--- src/rtl/unsigned_seq_divider_16by8.sv ---
// Radix-2 restoring divider: 2W-bit dividend by W-bit divisor.
// One quotient bit per cycle, valid/ready on both sides.
module unsigned_seq_divider_16by8 #(
    parameter int W = 8
) (
    input  logic           clk,
    input  logic           rst,
    input  logic           in_valid,
    output logic           in_ready,
    input  logic [2*W-1:0] z,
    input  logic [W-1:0]   y,
    output logic           out_valid,
    input  logic           out_ready,
    output logic [2*W-1:0] x,
    output logic [W-1:0]   r,
    output logic           div_by_zero
);

    localparam int CW = $clog2(2*W+1);

    localparam logic [1:0] IDLE = 2'd0;
    localparam logic [1:0] RUN  = 2'd1;
    localparam logic [1:0] DONE = 2'd2;

    logic [1:0]     state;
    logic [2*W-1:0] dvd;
    logic [2*W-1:0] quo;
    logic [W:0]     rem;
    logic [W-1:0]   ys;
    logic [CW-1:0]  cnt;

    logic [W:0]     rem_sh;
    logic           ge;
    logic [W:0]     rem_nx;
    logic [2*W-1:0] quo_nx;

    assign in_ready  = (state == IDLE);
    assign out_valid = (state == DONE);

    // rem stays below y, so the W+1-bit shifted value never overflows
    always_comb begin
        rem_sh = {rem[W-1:0], dvd[2*W-1]};
        ge     = (rem_sh >= {1'b0, ys});
        rem_nx = ge ? (rem_sh - {1'b0, ys}) : rem_sh;
        quo_nx = {quo[2*W-2:0], ge};
    end

    always_ff @(posedge clk) begin
        if (rst) begin
            state       <= IDLE;
            dvd         <= '0;
            quo         <= '0;
            rem         <= '0;
            ys          <= '0;
            cnt         <= '0;
            x           <= '0;
            r           <= '0;
            div_by_zero <= 1'b0;
        end else begin
            unique case (state)
                IDLE: begin
                    if (in_valid) begin
                        dvd <= z;
                        ys  <= y;
                        quo <= '0;
                        rem <= '0;
                        if (y != '0) begin
                            cnt   <= CW'(2*W);
                            state <= RUN;
                        end else begin
                            x           <= '1;
                            r           <= z[W-1:0];
                            div_by_zero <= 1'b1;
                            state       <= DONE;
                        end
                    end
                end
                RUN: begin
                    dvd <= {dvd[2*W-2:0], 1'b0};
                    rem <= rem_nx;
                    quo <= quo_nx;
                    cnt <= cnt - 1'b1;
                    if (cnt == CW'(1)) begin
                        x           <= quo_nx;
                        r           <= rem_nx[W-1:0];
                        div_by_zero <= 1'b0;
                        state       <= DONE;
                    end
                end
                DONE: begin
                    if (out_ready) state <= IDLE;
                end
                default: state <= IDLE;
            endcase
        end
    end

endmodule
--- config.mk ---
export PLATFORM = ihp-sg13g2
export DESIGN_NAME = unsigned_seq_divider_16by8
export DESIGN_NICKNAME = d
export VERILOG_FILES = /design/src/rtl/unsigned_seq_divider_16by8.sv
export SDC_FILE = /design/constraint.sdc
export NUM_CORES = 1
export LEC_CHECK = 0
export ABC_AREA = 1
export BUFFER_PORTS_ARGS = -buffer_cell sg13g2_buf_4
export CAP_MARGIN = 20
export CORE_MARGIN = 20
export CORE_UTILIZATION = 51
export DETAILED_ROUTE_END_ITERATION = 8
export PLACE_DENSITY = 0.82
export SYNTH_ARGS = -nofsm -noshare
export SYNTH_HDL_FRONTEND = slang
export SYNTH_SLANG_ARGS = --single-unit
--- constraint.sdc ---
create_clock -name clk -period 1.7 [get_ports clk]
set_input_delay 0.17 -clock clk [delete_from_list [all_inputs] [get_ports clk]]
set_output_delay 0.17 -clock clk [all_outputs]
set_load 0.05 [all_outputs]
Word-level counts from Yosys, hierarchy flattened
Cells that the tools add are included.
- bits in registers: 79
- bits of input ports: 28
- output and inout port bits: 27
- $add $sub $neg: 2
- order comparisons: 1
- equal/unequal tests: 8
- muxes and demuxes: 27
- reductions and logical operators: 8
- operators with widths (cell ; count):
    $mux 16 ; 4
    $pmux 16 s2 ; 2
    $mux 8 ; 5
    $pmux 8 s2 ; 2
    $pmux 15 s2 ; 1
    $mux 15 ; 1
    $mux 5 ; 2
    $pmux 5 s2 ; 1
    $ge 9x8->1 ; 1
    $mux 2 ; 4
    $reduce_bool 8->1 ; 1
    $sub 8x8->8 ; 1
    $ne 2x2->1 const B ; 3
    $pmux 2 s3 ; 1
    $reduce_and 3->1 ; 2
    $eq 5x1->1 const B ; 1
    $sub 5x1->5 const B ; 1
    $ne 2x1->1 const B ; 2
    $reduce_and 2->1 ; 2
    $reduce_and 4->1 ; 1
    $mux 1 ; 3
    $eq 2x1->1 const B ; 1
    $eq 2x2->1 const B ; 1
    $logic_not 2->1 ; 1
    other kinds (2) ; 2

Depth between registers and ports, before layout
Gate-level depths: netlist of run 1.
- depth in word-level cells: 4
- depth in mapped cells: 20

Worst setup path before layout of run 1
No wires, ideal clock.
- path type: flip-flop to flip-flop
- from: register ys[0]
- to: register rem[2]
- arrival time: 1260 ps
- data required time: 1578 ps
- slack: 318 ps
- stages on the path, launching flop included: 21
- cell sequence: dfrbpq_1 > inv_2 > nor2_2 > o21ai_1 > nand2_1 > nand2_2 > nand2_2 > nand2_2 > nand2_2 > nand2_2 > nand2_2 > nand2_2 > nand2_2 > nand2_2 > nand2_2 > nand2_2 > nor2_2 > nand2_1 > nand2_1 > nor2b_1 > nor2_1
- cells in the longest elaborated chain, start to end: 3
- elaborated cells on any way between the ends: 4
- classes of those cells: add/sub (1); order compare (1); mux (2)
- RTL lines (element ; RTL line ; source):
    start: declaration ; 29 ; logic [W-1:0] ys;
    start signal: assignment ; 64 ; ys <= y;
    $sub 8x8->8 / $ge 9x8->1 (equally long branches) ; 44, 43 ;
    $mux 8 * ; 44 ; rem_nx = ge ? (rem_sh - {1'b0, ys}) : rem_sh;
    $pmux 8 s2 * ; 60 ; unique case (state)
    end signal: assignment ; 80 ; rem <= rem_nx;
    end: declaration ; 28 ; logic [W:0] rem;
Every way passes the cells marked *; elsewhere a longest branch is shown, timed or not.
A chain may end at the register's enable or synchronous reset.

Final worst setup path of run 1
- from: register rem[1]
- to: register rem[3]
- cells in the longest elaborated chain, start to end: 3
- elaborated cells on any way between the ends: 4
- classes of those cells: add/sub (1); order compare (1); mux (2)
- RTL lines (element ; RTL line):
    $sub 8x8->8 / $ge 9x8->1 (equally long branches) ; 44, 43
    $mux 8 * ; 44
    $pmux 8 s2 * ; 60
Marked as above.

==> results of run 1 <==
[layout make-up]
type	count	area share, %
clock buffer	17	4.38
tie	79	6.41
clock inverter	1	0.0608
inverter	22	1.38
timing repair buffer	103	13.4
sequential	79	43.3
multi-input combinational	316	31.0
[through the flow]
step           instances  setup WS, ps  area (um2)  total power, mW  TNS (ps)
2_1_floorplan        522           318        7510             3.44         0
3_3_place_gp         588           131        8420             3.73         0
3_5_place_dp         588          83.1        8420             3.76         0
4_1_cts              607          76.3        8830             4.95         0
5_1_grt              617         -57.8        8950             5.16      -366
6_report             617          84.7        8950             4.97         0
[worst max-delay path by stage]
stage                        startpoint                   to  slack [ps]  cells after the start
floorplan            ys[0]$_SDFFE_PP0P_  rem[2]$_SDFFE_PP0P_         320                     20
global route        rem[1]$_SDFFE_PP0P_  rem[3]$_SDFFE_PP0P_         -60                     18
CTS                  ys[0]$_SDFFE_PP0P_    r[2]$_SDFFE_PP0P_          80                     20
global placement     ys[0]$_SDFFE_PP0P_  rem[2]$_SDFFE_PP0P_         130                     20
detailed placement   ys[0]$_SDFFE_PP0P_    r[2]$_SDFFE_PP0P_          80                     20
finish              rem[1]$_SDFFE_PP0P_  rem[3]$_SDFFE_PP0P_          80                     19
[cells in the mapped netlist (4+ instances only)]
| library cell | n | area share [%] |
|---|---|---|
| o21ai_1 | 28 | 3.7 |
| buf_1 | 26 | 2.7 |
| inv_1 | 20 | 1.6 |
| nor3_1 | 32 | 4.2 |
| nand2_2 | 11 | 1.7 |
| xnor2_1 | 8 | 1.7 |
| nor2_1 | 63 | 6.6 |
| dfrbpq_1 | 79 | 56 |
| nor2b_1 | 18 | 2.4 |
| nand3_1 | 4 | 0.52 |
| nand2_1 | 69 | 7.2 |
| a22oi_1 | 15 | 2.3 |
| a21oi_1 | 54 | 7.1 |
[state kept, by name (all words and copies together) (netlist names)]
name,flops
state,2
r,8
ys,8
x,16
div_by_zero,1
dvd,16
quo,15
rem,8
cnt,5
[worst max-delay path, stage by stage, from the launching register on]
cell,delay [ps]
dfrbpq_1,230
xnor2_1,170
nand2_2,110
nand2_2,50
nand2_2,60
nand2_2,50
nand2_2,50
nand2_2,50
nand2_2,50
nand2_2,40
nand2_2,60
nand2_2,40
nand2_2,70
nand2_2,80
nor2_2,70
buf_8,90
nand2_2,30
nand2_1,100
nor2b_1,90
nor2_1,40
[per-layer routing]
metal | GRT usage [%] | wire, um
Metal3 | 9.88 | 4810
Metal5 | 0 | 0
Metal2 | 21.4 | 7940
Metal4 | 0.0378 | 446
[power by group]
part	switching (mW)	total (mW)	internal, mW
sequential	0.0806	2.85	2.77
combinational	0.593	0.945	0.352
clock	0.466	1.18	0.711
[repair_timing]
action / CTS / global route
setup endpoints to repair: 0 / 16
hold endpoints to repair: 2 / 0
setup buffers: 0 / 11
gates resized for setup: 0 / 9
hold buffers: 1 / 0
[kinds of logic (layout without fill, tap and decap cells)]
logic type	Yosys count	count (layout)	synth area share (%)
compound gates	97	97	13.1
buf+inv	48	143	4.49
flops	79	79	55.7
xor+xnor	11	11	2.30
other cells	1	79	0.105
simple gates	208	208	24.3
==> results.yml, run 1 <==
run_status:
  outcome: "finished, violations left"
  failed_checks: "fanout limit"
synthesis:
  yosys_warnings: 1
  ys_seq_elements: 79
  ys.flop_type: "dfrbpq_1"
  synthCells: 444
  ys_seq_area_share_pct: 55.7
  netlist_area_mm2: 0.00694
  synth_cell_types: 23
  avgSynthCellArea_um2: 15.6
die:
  start_util_pct: 52.7
  coreArea_mm2: 0.0132
  die_w_um: 157
  fp.dieArea_mm2: 0.0246
  nWellTaps: 0
  die_y_um: 157
  core.rowCount: 30
  io_pins: 55
final_layout:
  drive_gt1_share_pct: 16.2
  final_cell_mix: "79 x tiehi, 76 x dfrbpq_1, 65 x nand2_1"
  final_common_cell: "tiehi"
  multi_input_area_mm2: 0.00278
  antennaDiodeCount: 0
  fin_nets: 646
  areaGrowthSynthToFinish_pct: 28.9
  post-route-util_pct: 67.9
  register_area_mm2: 0.00388
  num-fill-cells: 650
detailed_routing:
  viasPerCell: 5.47
  ant_nets: 0
  drtPass1Iterations: 4
  routedWlPerCell_um: 21.4
  drc_errors: 0
  vias: 3372
  drtIter0Drc: 245
  wl_um: 13200
global_route:
  grt-ovfl-total: 0
  grt_pass1_vias: 3288
  grt_pass1_wl_um: 20700
  grt_max_degree: 17
  grtUsageTotal_pct: 7.47
  antenna_found_initial: 0
setup_path:
  required_ps: 1920
  critPathCaptureType: "flip-flop"
  r2r-end: "rem[3]$_SDFFE_PP0P_"
  critPathKind: "reg -> reg"
  startpoint_type: "flip-flop"
  worstReg2RegStart: "rem[1]$_SDFFE_PP0P_"
  r2r_cells: 19
  r2r_slack_ps: 80
  worst-path-max-fanout: 7
  cp.arrival_ps: 1830
power_and_ir_drop:
  p_leak_nw: 316
  peakVddDrop_uv: 10400
  p_per_area_mw_per_mm2: 556
timing:
  drv_fanout: 1
  fin_skew_ps: 2.32
  hold_violations: 0
  fin_hold_ws_ps: 31.4
  timing.slew.headroom_pct: 87.8
  worst_pin_slew_ps: 307
  fmax_mhz: 619
  final.period_utilization_pct: 95.0
  fin_crit_ps: 1620
  drv_slew: 0
  final-setup-viol-count: 0
run:
  drv_cap: 0
clock_tree:
  clk_pin_slew_worst_paths_ps: 30
  ctsLongestPathBuffers: 2
  ctsRootBufferMaster: "buf_4"
  clk_latency_ps: 340
  cts_made_buffers: 17
  clkSinkCount: 79
  cts_tree: "built"
  h-tree-depth: 4
min_path:
  hold_class: "in -> reg"
  min_to: "dvd[0]$_SDFFE_PP0P_"
  worstHoldStart: "z[0]"
  min_path_cells: 3
placed_design:
  place_congestion: 0.490
  dp_hpwl_um: 10300
  numPortBuffers: 54
Note: power is estimated with default switching activity, not from simulation.
==> inputs of run 2 (changes only) <==
--- a/config.mk
+++ b/config.mk
@@ -10,8 +10,9 @@
 export CAP_MARGIN = 20
 export CORE_MARGIN = 20
 export CORE_UTILIZATION = 51
+export CTS_CLUSTER_DIAMETER = 60
 export DETAILED_ROUTE_END_ITERATION = 8
-export PLACE_DENSITY = 0.82
+export PLACE_DENSITY = 0.79
 export SYNTH_ARGS = -nofsm -noshare
 export SYNTH_HDL_FRONTEND = slang
 export SYNTH_SLANG_ARGS = --single-unit
==> results.yml, run 2 (synthesis results as in run 1) <==
power_and_ir_drop:
  total_power_mw: 4.97
  p_per_area_mw_per_mm2: 558
  p_leak_nw: 312
  peakVddDrop_uv: 6950
timing:
  timing.slew.headroom_pct: 91.1
  drv_fanout: 1
  worst_pin_slew_ps: 223
  fmax_mhz: 642
  drv_slew: 0
  fin_skew_ps: 4.22
  final.period_utilization_pct: 91.6
  fin_hold_ws_ps: 36.1
  final-setup-viol-count: 0
  fin_crit_ps: 1560
  fin_tns_setup_ps: 0
  hold_violations: 0
detailed_routing:
  wl_metal2_um: 7770
  drtIter0Drc: 172
  metal4RoutedLength_um: 377
  routedWlPerCell_um: 21.2
  wl_um: 13100
  drtPass1Iterations: 4
  top_layer_used: "Metal4"
  ant_nets: 0
  viasPerCell: 5.45
  vias: 3364
  dr_wl_metal3_um: 4950
  drc_errors: 0
clock_tree:
  clk_pin_slew_worst_paths_ps: 30
  ctsRootBufferMaster: "buf_4"
  clk_latency_ps: 330
  clkSinkCount: 79
  cts_made_buffers: 17
  cts_tree: "built"
  h-tree-depth: 4
  ctsLongestPathBuffers: 2
die:
  nWellTaps: 0
  coreArea_mm2: 0.0132
  fp.dieArea_mm2: 0.0246
  start_util_pct: 52.7
  core.rowCount: 30
  die_y_um: 157
  die_w_um: 157
  io_pins: 55
min_path:
  worstHoldStart: "z[0]"
  hold_class: "in -> reg"
final_layout:
  largestRegisters: "dvd x16, x x16, quo x15"
  areaGrowthSynthToFinish_pct: 28.4
  final_cell_mix: "79 x tiehi, 76 x dfrbpq_1, 67 x nand2_1"
  num-fill-cells: 667
  drive_gt1_share_pct: 16.0
  final_common_cell: "tiehi"
  fin_nets: 646
  fin_cells: 617
  antennaDiodeCount: 0
global_route:
  grt_max_degree: 17
  grtUsageTotal_pct: 7.59
  grt_pass1_wl_um: 21200
  grt-ovfl-total: 0
  antenna_found_initial: 0
  grt_pass1_vias: 3416
setup_path:
  path_common_cell: "nand2_2"
  critPathCaptureType: "flip-flop"
  cp_num_buf_inv: 2
  r2r_slack_ps: 140
  slowest_stage: "dfrbpq_1"
  worstReg2RegStart: "ys[1]$_SDFFE_PP0P_"
  critPathLaunch: "ys[1]$_SDFFE_PP0P_"
  critPathKind: "reg -> reg"
  worst-path-max-fanout: 4
  crit_family: "simple AND/OR/NAND/NOR gates"
  slowest_delay_ps: 180
  cp.arrival_ps: 1760
  startpoint_type: "flip-flop"
  required_ps: 1910
  path_cells: "inv_2, nor2_2, o21ai_1, nand2_1, nand2_2, nand2_2, nand2_2, nand2_2, nand2_2, nand2_2, nand2_2, nand2_2, nand2_2, nand2_2, nand2_2, nor2_2, buf_2, nand2_1, nand2_2, nor2_1, nor2_1"
run_status:
  failed_checks: "fanout limit"
  outcome: "finished, violations left"
run:
  drv_cap: 0
placed_design:
  place_congestion: 0.488
  numPortBuffers: 54
  place_inst: 588
  dp_hpwl_um: 10400
run 2: changes by cell type in the layout (fill, tap and decap cells not counted):
cell	delta
buf_2	+3
buf_8	-2
nand2_1	+2
nand2_2	-2
buf_1	-1
run 2: worst paths after layout:
check	to	depth (start not counted)
hold reg to reg	ys[0]$_SDFFE_PP0P_	2
setup / recovery	r[2]$_SDFFE_PP0P_	21
setup reg to reg	r[2]$_SDFFE_PP0P_	21
hold / removal	dvd[0]$_SDFFE_PP0P_	3
run 2: routing by layer:
layer | track usage (%) | up-vias
Metal3 | 10.5 | 59
Metal2 | 21.2 | 1504
Metal5 | 0 | -
Metal1 | - | 1801
Metal4 | 0 | 0
run 2: repair_timing:
action | CTS | global route
gates resized for setup | 0 | 8
hold buffers | 1 | 0
hold endpoints to repair | 4 | 0
setup buffers | 0 | 10
setup endpoints to repair | 0 | 14
run 2: where the power goes:
part | switching [mW] | internal (mW)
Sequential | 0.0799 | 2.77
Clock | 0.473 | 0.710
Combinational | 0.590 | 0.348
Total | 1.14 | 3.83
run 2: cell type report:
type,instances,area [um2],share of cell area (%)
inverters,22,123,1.38
clock buffers,17,392,4.40
multi-input cells,316,2770,31.1
tie cells,79,573,6.43
repair buffers,103,1170,13.2
flip-flops and latches,79,3880,43.5
clock inverters,1,5.44,0.0611
run 2: worst reg2reg max path, stage delays in order, from the launching register on:
cell      delay (ps)
dfrbpq_1         180
inv_2             40
nor2_2            60
o21ai_1           80
nand2_1           70
nand2_2           70
nand2_2           40
nand2_2           60
nand2_2           40
nand2_2           60
nand2_2           40
nand2_2           50
nand2_2           40
nand2_2           50
nand2_2           40
nand2_2           80
nor2_2           100
buf_2            110
nand2_1           60
nand2_2           60
nor2_1            40
nor2_1            60
run 2: per-stage QoR:
step                area, um2  utilization (%)  setup slack (ps)
finish                   8910             67.7               142
CTS                      8800             66.8              48.7
detailed placement       8390             63.7              55.6
global route             8910             67.7             -18.7
global placement         8390             63.7               127
floorplan                7510                -               318
==> inputs of run 3 (changes only) <==
--- a/config.mk
+++ b/config.mk
@@ -13,6 +13,7 @@
 export CTS_CLUSTER_DIAMETER = 60
 export DETAILED_ROUTE_END_ITERATION = 8
 export PLACE_DENSITY = 0.79
+export RECOVER_POWER = 50
 export SYNTH_ARGS = -nofsm -noshare
 export SYNTH_HDL_FRONTEND = slang
 export SYNTH_SLANG_ARGS = --single-unit
==> results.yml, run 3 (synthesis results as in run 1) <==
global_route:
  grt_pass1_vias: 3416
  grt_pass1_wl_um: 21200
  grt_max_degree: 17
  grtUsageTotal_pct: 7.59
  antenna_found_initial: 0
  grt-ovfl-total: 0
power_and_ir_drop:
  p_leak_nw: 317
  p_comb_share_pct: 17.9
  p_int_mw: 3.77
  total_power_mw: 4.91
  switchingPower_mw: 1.14
  p_per_area_mw_per_mm2: 563
  p_sw_share_pct: 23.1
  peakVddDrop_uv: 7110
  seqPwrFrac_pct: 58.0
  p_clk_share_pct: 24.1
setup_path:
  critPathKind: "reg -> reg"
  slowest_delay_ps: 190
  required_ps: 1900
  critPathCaptureType: "flip-flop"
  crit_family: "simple AND/OR/NAND/NOR gates"
  slowest_stage: "dfrbpq_2"
  cp.arrival_ps: 1770
  startpoint_type: "flip-flop"
  cp_num_buf_inv: 2
  path_common_cell: "nand2_2"
  worst-path-max-fanout: 4
  path_cells: "inv_2, nor2_2, o21ai_1, nand2_1, nand2_2, nand2_2, nand2_2, nand2_2, nand2_2, nand2_2, nand2_2, nand2_2, nand2_2, nand2_2, nand2_2, nor2_2, buf_2, nand2_1, nand2_2, nor2_1, nor2_1"
timing:
  final-setup-viol-count: 0
  worst_pin_slew_ps: 233
  drv_slew: 0
  fmax_mhz: 639
  hold_violations: 0
  drv_fanout: 1
  fin_crit_ps: 1560
  fin_skew_ps: 3.42
  final.period_utilization_pct: 92.0
  timing.slew.headroom_pct: 90.7
clock_tree:
  h-tree-depth: 4
  cts_made_buffers: 17
  ctsRootBufferMaster: "buf_4"
  ctsLongestPathBuffers: 2
  clk_pin_slew_worst_paths_ps: 30
  clkSinkCount: 79
  clk_latency_ps: 330
  cts_tree: "built"
run:
  drv_cap: 0
final_layout:
  register_area_mm2: 0.00388
  antennaDiodeCount: 0
  num-fill-cells: 684
  fin_nets: 646
  multi_input_area_mm2: 0.00277
  final_common_cell: "tiehi"
  areaGrowthSynthToFinish_pct: 25.5
  final_cell_mix: "79 x tiehi, 76 x dfrbpq_1, 70 x buf_1"
  largestRegisters: "dvd x16, x x16, quo x15"
  drive_gt1_share_pct: 11.5
  fin_cells: 617
  post-route-util_pct: 66.1
detailed_routing:
  metal4RoutedLength_um: 530
  viasPerCell: 5.46
  drc_errors: 0
  vias: 3367
  wl_um: 13100
  dr_wl_metal3_um: 4950
  routedWlPerCell_um: 21.2
  wl_metal2_um: 7620
  drtPass1Iterations: 4
  ant_nets: 0
  drtIter0Drc: 190
die:
  start_util_pct: 52.7
  coreArea_mm2: 0.0132
  die_w_um: 157
  core.rowCount: 30
  die_y_um: 157
  nWellTaps: 0
  io_pins: 55
  fp.dieArea_mm2: 0.0246
run_status:
  failed_checks: "fanout limit"
  outcome: "finished, violations left"
placed_design:
  dp_hpwl_um: 10400
  place_inst: 588
  place_congestion: 0.488
  numPortBuffers: 54
min_path:
  hold_class: "in -> reg"
## run 3: power by group through the flow
stage,Combinational (mW),Sequential [mW],Clock (mW)
after detailed placement,0.880,2.88,0
after global placement,0.857,2.87,0
final,0.879,2.85,1.18
after global routing,0.975,2.86,1.27
after floorplan,0.456,2.99,0
after CTS,0.885,2.85,1.20
## run 3: worst paths after layout
| path | start | end | slack [ps] | depth (start not counted) |
|---|---|---|---|---|
| max reg2reg | ys[0]$_SDFFE_PP0P_ | r[2]$_SDFFE_PP0P_ | 140 | 21 |
| max | ys[0]$_SDFFE_PP0P_ | r[2]$_SDFFE_PP0P_ | 140 | 21 |
| min | z[0] | dvd[0]$_SDFFE_PP0P_ | 40 | 3 |
| min reg2reg | dvd[1]$_SDFFE_PP0P_ | dvd[1]$_SDFFE_PP0P_ | 310 | 2 |
## run 3: metal layers
| metal | GRT usage (%) | vias up | share of wire (%) |
|---|---|---|---|
| Metal5 | 0 | - | 0 |
| Metal4 | 0 | 0 | 4.0 |
| Metal3 | 10.5 | 63 | 38 |
| Metal2 | 21.2 | 1505 | 58 |
| Metal1 | - | 1799 | - |
## run 3: per-stage QoR
step | hold slack, ps | cell area [um2] | TNS (ps) | setup WS (ps)
global route | 24.5 | 8710 | -74.3 | -18.7
global placement | 291 | 8390 | 0 | 127
detailed placement | 298 | 8390 | 0 | 55.6
floorplan | 270 | 7510 | 0 | 318
CTS | 24.2 | 8800 | 0 | 48.7
finish | 39.0 | 8710 | 0 | 135
## run 3: worst register-to-register path: cells and delay by family, from the launching register on
family | cells | stage delay [ps]
AOI/OAI and AO/OA | 1 | 80
buffers and inverters | 2 | 140
and+or+nand+nor | 18 | 1040
DFF | 1 | 190
## run 3: final cells by class
class	instances	share of cell area, %
tie	79	6.58
clock buffer	17	4.50
inverter	22	1.42
timing repair buffer	103	11.1
clock inverter	1	0.0625
multi-input combinational	316	31.8
sequential	79	44.5
## run 3: repair_timing
| action | in CTS | in global routing |
|---|---|---|
| setup endpoints to repair | 0 | 14 |
| hold buffers | 1 | 0 |
| resized for setup | 0 | 8 |
| setup buffers | 0 | 10 |
| hold endpoints to repair | 4 | 0 |
